<file path="config.mk">
export PLATFORM = asap7
export DESIGN_NAME = and_unit_arbiter
export DESIGN_NICKNAME = d
export VERILOG_FILES = /design/src/rtl/and_unit_arbiter.sv
export SDC_FILE = /design/constraint.sdc
export NUM_CORES = 1
export LEC_CHECK = 0
export BUFFER_PORTS_ARGS = -buffer_cell BUFx4_ASAP7_75t_R
export CAP_MARGIN = 25
export CORE_MARGIN = 2
export CORE_UTILIZATION = 50
export CORNER = BC
export CTS_CLUSTER_DIAMETER = 10
export DETAILED_ROUTE_END_ITERATION = 8
export PLACE_DENSITY = 0.77
export SLEW_MARGIN = 20
export SYNTH_ARGS = -nofsm -noshare
export SYNTH_HDL_FRONTEND = slang
export SYNTH_SLANG_ARGS = --single-unit
</file>
<file path="constraint.sdc">
# times in ps, capacitances in fF
create_clock -name clk -period 300 [get_ports clk]
set_input_delay 30 -clock clk [delete_from_list [all_inputs] [get_ports clk]]
set_output_delay 30 -clock clk [all_outputs]
set_load 0.5 [all_outputs]
</file>
<file path="src/rtl/and_unit_arbiter.sv">
// Round-robin arbiter sharing one registered bitwise-AND unit between N_REQ requesters.
// IDLE grants and captures operands, CAPT computes, RESP holds the result until taken.
module and_unit_arbiter #(
    parameter int N_REQ = 4,
    parameter int WIDTH = 8,
    parameter int IDW   = 2
) (
    input  logic                   clk,
    input  logic                   rst_n,
    input  logic [N_REQ-1:0]       req_valid,
    input  logic [N_REQ*WIDTH-1:0] req_a,
    input  logic [N_REQ*WIDTH-1:0] req_b,
    output logic [N_REQ-1:0]       req_ready,
    output logic                   rsp_valid,
    input  logic                   rsp_ready,
    output logic [IDW-1:0]         rsp_id,
    output logic [WIDTH-1:0]       rsp_data,
    output logic                   busy,
    output logic [15:0]            op_count
);

    localparam logic [1:0] IDLE = 2'd0;
    localparam logic [1:0] CAPT = 2'd1;
    localparam logic [1:0] RESP = 2'd2;

    logic [1:0]       state;
    logic [IDW-1:0]   ptr;
    logic [IDW-1:0]   id_q;
    logic [WIDTH-1:0] op_a;
    logic [WIDTH-1:0] op_b;
    logic [IDW-1:0]   idx;
    logic [IDW-1:0]   win_id;
    logic             win_found;

    // Search starts at ptr and wraps; first valid requester wins. Gated by rst_n so
    // no grant is shown while reset is held.
    always_comb begin
        req_ready = '0;
        win_id    = '0;
        win_found = 1'b0;
        idx       = '0;
        if (rst_n && state == IDLE) begin
            for (int unsigned k = 0; k < N_REQ; k++) begin
                idx = IDW'((32'(ptr) + k) % N_REQ);
                if (!win_found && req_valid[idx]) begin
                    win_found = 1'b1;
                    win_id    = idx;
                end
            end
        end
        if (win_found) begin
            req_ready[win_id] = 1'b1;
        end
    end

    assign rsp_valid = (state == RESP);
    assign busy      = (state != IDLE);

    always_ff @(posedge clk or negedge rst_n) begin
        if (!rst_n) begin
            state    <= IDLE;
            ptr      <= '0;
            id_q     <= '0;
            op_a     <= '0;
            op_b     <= '0;
            rsp_id   <= '0;
            rsp_data <= '0;
            op_count <= '0;
        end else begin
            case (state)
                IDLE: begin
                    if (win_found) begin
                        op_a  <= req_a[win_id*WIDTH +: WIDTH];
                        op_b  <= req_b[win_id*WIDTH +: WIDTH];
                        id_q  <= win_id;
                        ptr   <= (win_id == IDW'(N_REQ - 1)) ? '0 : win_id + 1'b1;
                        state <= CAPT;
                    end
                end
                CAPT: begin
                    rsp_data <= op_a & op_b;
                    rsp_id   <= id_q;
                    state    <= RESP;
                end
                RESP: begin
                    if (rsp_ready) begin
                        op_count <= op_count + 16'd1;
                        state    <= IDLE;
                    end
                end
                default: state <= IDLE;
            endcase
        end
    end

endmodule

</file>
==> results.cfg, run 1 <==
[run_status]
status = finished, final reports clean

[route]
wl_m4_um = 112
drtIter0Drc = 70
wl_m2_um = 339
drc = 0
ant_nets = 0
dr_wl_m3_um = 457
totalWireLength_um = 1010
avgRoutedWirePerCell_um = 2.02
post_drt_via_cell_ratio = 6.34
firstDrtPassIters = 2
vias = 3165

[timing]
setup_viol = 0
slew_violations = 0
tns_ps = 0
fin_skew_ps = 4.36
fin_crit_ps = 286
tightest_slew_ps = 116
finalCritPeriodShare_pct = 95.3
max_slew_margin_pct = 63.8
rsz0062_at_grt = false
finalHoldViolations = 0
max_freq_mhz = 3500

[logic_synthesis]
ys_seq_area_share_pct = 45.3
synth_ff_type = DFFASRHQNx1
async_flop_share_pct = 100
synth-seq-cells = 48
yosysWarningCount = 1
yosys.area_share.xor_xnor_pct = 5.62
synth_simple_gate_area_share_pct = 21.4
synth_compound_gate_area_share_pct = 20.6
yosysTopAreaCellShare_pct = 45.3
avgSynthCellArea_sq_um = 0.142
synthCells = 283
synth.top_cells.by_area = DFFASRHQNx1 45%, OR3x1 9.6%, OA21x2 8.9%
synth.lib_cells_used.distinct = 31
synth_comb_area_leader = simple AND/OR/NAND/NOR gates
synth_top_area_cell = DFFASRHQNx1
netlist_area_sq_um = 40.2
synthAdderAreaFrac_pct = 0
yosysMostFrequentCell = DFFASRHQNx1
yosys-top-cells-count = 48 x DFFASRHQNx1, 44 x OR3x1, 38 x INVx1

[grt]
grt_first_pass_wirelength_um = 1540
grt_pass1_vias = 3030
overflow = 0
track_usage_pct = 7.21
grt_max_degree = 47

[die]
io_pins = 103
rows = 32
initial_core_util_pct = 52.2
die_y_um = 13.0
core_sq_um = 77.0
die-area_sq_um = 168
die_w_um = 13.0

[final_layout]
multi_input_area_sq_um = 19.1
drive_gt1_share_pct = 46.0
fin_nets = 505
fin_cells = 499
area.growth.synth_to_final_pct = 36.7
fillers = 436
ff_latch_area_sq_um = 18.2
diodes = 0

[setup_path]
start_kind = flip-flop
crit_slowest_cell = DFFASRHQNx1
cp_num_buf_inv = 2
cpLargestDelayFamily = compound AO/OA/AOI/OAI gates
critPathCaptureType = output pin
path_class = reg2out
cp.required_ps = 270
cp_max_fo = 27
critical-path-max-stage-delay_ps = 61
critPathArrivalTime_ps = 256
r2r_slack_ps = 53
cp_cell_sequence = AO21x1 > OAI22x1 > BUFx6f > AND3x1 > BUFx4

[run]
drv_cap = 0

[cts]
clk_latency_ps = 42
clkTransAtPathRegs_ps = 32
clock_path_buffers = 2
cts_sinks = 48
cts_tree = done
cts.htree.levels = 2
cts_made_buffers = 5
cts_resized = 0
clock-root-buffer = BUFx2

[placed_design]
gp_congestion = 0.556
dp_hpwl_um = 805
dp.cells = 486
port_buffers = 102

[pwr]
power.leakage_nw = 29.5
vdd_drop_max_uv = 5010
power.density_mw_per_mm2 = 23000

[hold_path]
min_path_type = in2async
==> flip-flops by register name, indices dropped and copies added, names as in the netlist <==
| signal | cells |
|---|---|
| op_count | 16 |
| op_b | 8 |
| rsp_id | 2 |
| rsp_data | 8 |
| state | 2 |
| op_a | 8 |
| ptr | 2 |
| id_q | 2 |
==> worst paths after layout <==
path | start | to | cells after the start
hold reg to reg | rsp_data[5]$_DFFE_PN0P_ | rsp_data[5]$_DFFE_PN0P_ | 1
max in group asynchronous | rst_n | op_b[5]$_DFFE_PN0P_ | 3
setup / recovery | ptr[0]$_DFFE_PN0P_ | req_ready[1] | 5
setup reg to reg | ptr[1]$_DFFE_PN0P_ | op_b[2]$_DFFE_PN0P_ | 7
min in group clk | rsp_ready | state[1]$_DFFE_PN0P_ | 3
hold / removal | rst_n | state[0]$_DFFE_PN0P_ | 3
==> timing repair <==
action | CTS | global route
setup endpoints to repair | 0 | 1
setup buffers | 0 | 3
hold buffers | 2 | 0
endpoints found under the hold margin | 2 | 0
==> layer usage <==
layer | share of wire [%] | track usage [%] | up-vias
M1 | - | - | 1211
M6 | 0 | 0 | 0
M5 | 9.8 | 4.24 | 0
M2 | 34 | 14.7 | 1686
M3 | 45 | 13.7 | 206
M7 | 0 | 0 | -
M4 | 11 | 2.97 | 62
==> report_power, final <==
group	leakage [nW]	internal [mW]	switching [mW]	total (mW)
Clock	0.478	0.0443	0.0774	0.122
Sequential	5.72	0.380	0.0935	0.474
Combinational	23.3	0.395	0.275	0.670
Total	29.5	0.819	0.446	1.27
==> kinds of logic (layout without fill, tap and decap cells) <==
kind of cell	Yosys count	in the layout
AO/OA/AOI/OAI	74	74
XOR/XNOR	14	14
buffers and inverters	53	158
AND/OR/NAND/NOR	93	93
flip-flops	48	48
other	1	48
==> worst register-to-register path, stage delays in order, from the launching register on <==
cell	delay (ps)
DFFASRHQNx1	57
AND2x2	23
AO21x1	19
AO221x1	46
NAND3x2	34
BUFx3	23
OA21x2	18
OA21x2	15
==> stage by stage <==
step / util (%) / power (mW) / hold WS (ps) / area [sq um] / setup WS, ps
6_report: 71.4 / 1.27 / 8.17 / 55.0 / 14.2
5_1_grt: 71.4 / 1.31 / 6.18 / 55.0 / 6.75
4_1_cts: 71.0 / 1.27 / 8.58 / 54.7 / 5.95
3_5_place_dp: 69.9 / 1.15 / 33.2 / 53.8 / 55.4
3_3_place_gp: 69.9 / 1.14 / 33.1 / 53.8 / 59.3
2_1_floorplan: - / 0.971 / 13.1 / 42.3 / 78.0
==> layout make-up <==
class	count	area share, %
multi-input combinational	181	34.8
clock inverter	1	0.159
sequential	48	33.1
timing repair buffer	112	20.6
tap	64	3.40
tie	48	3.82
clock buffer	7	1.11
inverter	38	3.02
==> layout by cell type, fill, tap and decap left out, types with 8 or more instances in the layout <==
cell type / count
OA211x2: 17
DFFASRHQNx1: 48
NAND2x1: 23
TIEHIx1: 48
BUFx4: 102
OA21x2: 35
OAI21x1: 10
BUFx2: 8
INVx1: 38
OR3x1: 44
XNOR2x2: 13
Power figures use the tool's default switching activity.
==> run 2, diff against run 1 <==
- CORE_UTILIZATION: 50 -> 47
- PLACE_DENSITY: 0.77 -> 0.76
- clock period: 300 -> 260 ps (I/O delays scaled with it)
==> results.cfg, run 2 (synthesis results as in run 1) <==
[timing]
slew_violations = 0
finalCritPeriodShare_pct = 98.4
max_freq_mhz = 3910
tightest_slew_ps = 73.4
finalHoldViolations = 0
max_slew_margin_pct = 77.1
rsz0062_at_grt = true
setup_viol = 0
fin_skew_ps = 4.90
fin_crit_ps = 256

[pwr]
vdd_drop_max_uv = 6670
power.density_mw_per_mm2 = 26700
power.leakage_nw = 29.9
finalPower_mw = 1.49

[route]
avgRoutedWirePerCell_um = 2.02
drtIter0Drc = 82
wl_m4_um = 113
dr_wl_m3_um = 446
vias = 3268
drc = 0
ant_nets = 0
firstDrtPassIters = 2
post_drt_via_cell_ratio = 6.46
wl_m2_um = 351
totalWireLength_um = 1020

[die]
die-area_sq_um = 176
die_y_um = 13.2
io_pins = 103
initial_core_util_pct = 49.2
rows = 33
core_sq_um = 81.8
die_w_um = 13.2

[cts]
clock-root-buffer = BUFx2
cts_made_buffers = 5
clock_path_buffers = 2
cts_sinks = 48
cts.htree.levels = 2
cts_tree = done
clkTransAtPathRegs_ps = 35
clk_latency_ps = 43

[placed_design]
gp_congestion = 0.549
dp_hpwl_um = 813
dp.cells = 490
port_buffers = 102

[hold_path]
min_path_type = in2reg

[setup_path]
critPathCaptureType = output pin
start_kind = flip-flop
cp.required_ps = 234
cp_max_fo = 14
path_class = reg2out
critPathArrivalTime_ps = 230

[grt]
grt_pass1_vias = 3096
grt_first_pass_wirelength_um = 1610
grt_max_degree = 34
overflow = 0
track_usage_pct = 7.06

[final_layout]
final_common_cell = BUFx4
ff_latch_area_sq_um = 18.2
multi_input_area_sq_um = 19.1
fin_cells = 506
diodes = 0
fin_nets = 510
regMostFlops = op_count
largest_reg_flops = 16
layout_common_cells = 102 x BUFx4, 48 x DFFASRHQNx1, 48 x TIEHIx1
area.growth.synth_to_final_pct = 38.2
drive_gt1_share_pct = 46.8
fillers = 470

[run]
drv_cap = 0

[run_status]
status = finished, final reports clean
[run 2: cell count changes in the layout (fill, tap and decap cells not counted), sizes merged]
cell / before / now
BUF: 119 / 122
INV: 39 / 41
[run 2: stage by stage]
stage	setup WS, ps	TNS [ps]	hold slack (ps)	area, sq um	util, %
after detailed placement	26.8	0	34.9	54.1	66.2
after floorplan	38.0	0	9.10	42.3	-
after CTS	3.70	0	3.52	55.5	67.9
after global routing	-4.18	-7.44	1.86	55.6	68.0
final	4.14	0	4.22	55.6	68.0
after global placement	30.3	0	34.8	54.1	66.2
[run 2: final cells by class]
cell class              instances  share of cell area, %
clock buffers                   5                  0.656
clock inverters                 3                  0.498
inverters                      38                   2.99
multi-input cells             181                   34.4
flip-flops and latches         48                   32.7
well taps                      66                   3.46
tie cells                      48                   3.78
repair buffers                117                   21.5
[run 2: final timing paths]
kind | cells past startpoint | end | startpoint | slack (ps)
hold reg to reg | 1 | rsp_data[5]$_DFFE_PN0P_ | rsp_data[5]$_DFFE_PN0P_ | 39
setup reg to reg | 6 | op_count[15]$_DFFE_PN0P_ | op_count[2]$_DFFE_PN0P_ | 19
min in group asynchronous | 3 | ptr[1]$_DFFE_PN0P_ | rst_n | 12
max in group asynchronous | 3 | id_q[1]$_DFFE_PN0P_ | rst_n | 220
hold / removal | 3 | state[1]$_DFFE_PN0P_ | rsp_ready | 4
setup / recovery | 7 | req_ready[3] | ptr[1]$_DFFE_PN0P_ | 4
[run 2: per-layer routing]
layer,up-vias,GRT usage (%),share of wire [%]
M1,1221,-,-
M2,1751,14.4,34
M7,-,0,0
M3,220,12.7,44
M5,0,4.77,11
M4,76,3.07,11
M6,0,0,0
[run 2: critical path, cell delays in order, from the launching register on]
cell	delay, ps
DFFASRHQNx1	54
AND2x2	21
AO21x1	18
AO221x2	27
BUFx6f	17
OR3x1	22
INVx1	6
BUFx4	17
[run 2: power breakdown]
group / switching, mW / internal (mW) / leakage, nW
logic: 0.324 / 0.481 / 23.8
clock network: 0.100 / 0.0357 / 0.429
registers: 0.107 / 0.439 / 5.72
[run 2: what timing repair did]
item                                   CTS  global route
setup buffers                            6             0
pin swaps                                1             0
setup endpoints to repair                4             2
gates resized for setup                  5             2
hold buffers                             2             0
endpoints found under the hold margin   15             0
==> run 3, diff against run 2 <==
- CORE_UTILIZATION: 47 -> 24
- PLACE_DENSITY: 0.76 -> 0.43
- clock period: 260 -> 270 ps (I/O delays scaled with it)
==> results.cfg, run 3 (synthesis results as in run 1) <==
[route]
vias = 3195
drc = 0
firstDrtPassIters = 4
drtIter0Drc = 48
post_drt_via_cell_ratio = 5.98
totalWireLength_um = 1190
ant_nets = 0
avgRoutedWirePerCell_um = 2.22

[final_layout]
diodes = 0
fin_cells = 534
regMostFlops = op_count
final_common_cell = BUFx4
fin_nets = 510
area.growth.synth_to_final_pct = 40.4
fillers = 862
fin_util_pct = 34.6
drive_gt1_share_pct = 46.8
layout_common_cells = 106 x BUFx4, 48 x DFFASRHQNx1, 48 x TIEHIx1
largest_reg_flops = 16

[cts]
cts_hold_buf = 0
clock-root-buffer = BUFx4
clock_path_buffers = 2
clk_latency_ps = 44
cts_tree = done
cts_sinks = 48
cts.htree.levels = 2
cts_made_buffers = 5
clkTransAtPathRegs_ps = 20

[timing]
finalHoldViolations = 0
setup_viol = 0
slew_violations = 0
fin_skew_ps = 3.21
finalCritPeriodShare_pct = 97.0
rsz0062_at_grt = true
max_freq_mhz = 3820
max_slew_margin_pct = 65.3
fin_crit_ps = 262
tightest_slew_ps = 111

[setup_path]
critPathArrivalTime_ps = 235
crit_slowest_cell = DFFASRHQNx1
cp_num_buf_inv = 3
cp_max_fo = 14
start_kind = flip-flop
cp_cell_sequence = AND2x2 > AO21x1 > AO221x2 > BUFx6f > OR3x1 > INVx1 > BUFx4f
cpLargestDelayFamily = flip-flops
critPathCaptureType = output pin
cp.required_ps = 243
critical-path-max-stage-delay_ps = 53
r2r_slack_ps = 34
path_class = reg2out

[die]
io_pins = 103
rows = 47
die-area_sq_um = 287
die_w_um = 16.9
initial_core_util_pct = 24.7
core_sq_um = 163
die_y_um = 16.9

[run]
drv_cap = 0

[placed_design]
dp.cells = 519
port_buffers = 102
gp_congestion = 0.526
dp_hpwl_um = 928

[pwr]
vdd_drop_max_uv = 4090
power.leakage_nw = 30.2
finalPower_mw = 1.45
power.density_mw_per_mm2 = 25700

[grt]
grt_pass1_vias = 3025
overflow = 0
track_usage_pct = 4.92
grt_max_degree = 49
grt_first_pass_wirelength_um = 1740

[hold_path]
min_path_type = in2reg

[run_status]
status = finished, final reports clean
==> run 3: repair_timing <==
action | CTS | global route
resized for setup | 1 | 1
setup buffers | 1 | 6
cloned | 0 | 0
pin swaps | 1 | 3
endpoints found under the setup margin | 2 | 3
==> run 3: layout make-up <==
| type | count | area, sq um | area share (%) |
|---|---|---|---|
| clock buffers | 8 | 0.831 | 1.47 |
| inverters | 38 | 1.66 | 2.94 |
| multi-input cells | 181 | 19.1 | 33.9 |
| flip-flops and latches | 48 | 18.2 | 32.2 |
| well taps | 94 | 2.74 | 4.86 |
| tie cells | 48 | 2.10 | 3.72 |
| repair buffers | 117 | 11.8 | 20.9 |
==> run 3: layer usage <==
layer	vias to the layer above	share of wire, %	routed length, um	track usage, %
M1	1221	-	-	-
M2	1733	39	461	10.3
M3	165	41	481	8.32
M4	74	7.9	94	1.92
M5	2	12	148	3.95
M6	0	0	0	0
M7	-	0	0	0
==> run 3: through the flow <==
step | worst slack, ps | setup TNS (ps) | hold WS (ps) | cell area [sq um]
2_1_floorplan | 48.0 | 0 | 10.1 | 42.3
4_1_cts | 0.584 | 0 | 4.38 | 55.9
3_5_place_dp | 36.3 | 0 | 38.2 | 55.0
6_report | 8.06 | 0 | 6.02 | 56.5
5_1_grt | -3.01 | -3.41 | 4.46 | 56.5
3_3_place_gp | 37.7 | 0 | 38.1 | 55.0
==> run 3: final timing paths <==
path,cells past startpoint,endpoint,from
max in group asynchronous,2,rsp_data[3]$_DFFE_PN0P_,rst_n
min in group asynchronous,2,state[0]$_DFFE_PN0P_,rst_n
hold reg to reg,1,rsp_data[4]$_DFFE_PN0P_,rsp_data[4]$_DFFE_PN0P_
setup / recovery,7,req_ready[3],ptr[1]$_DFFE_PN0P_
setup reg to reg,6,op_count[15]$_DFFE_PN0P_,op_count[2]$_DFFE_PN0P_
hold / removal,3,state[1]$_DFFE_PN0P_,rsp_ready
==> run 3: power breakdown <==
part	internal (mW)	leakage, nW	total (mW)	switching (mW)
clock	0.0707	0.620	0.155	0.0847
combinational	0.456	23.8	0.771	0.314
sequential	0.423	5.72	0.526	0.103
==> run 3: worst reg2reg max path, delay by kind of cell, from the launching register on <==
family | cells | stage delay, ps
xor+xnor | 1 | 17
flops | 1 | 52
simple gates | 5 | 154
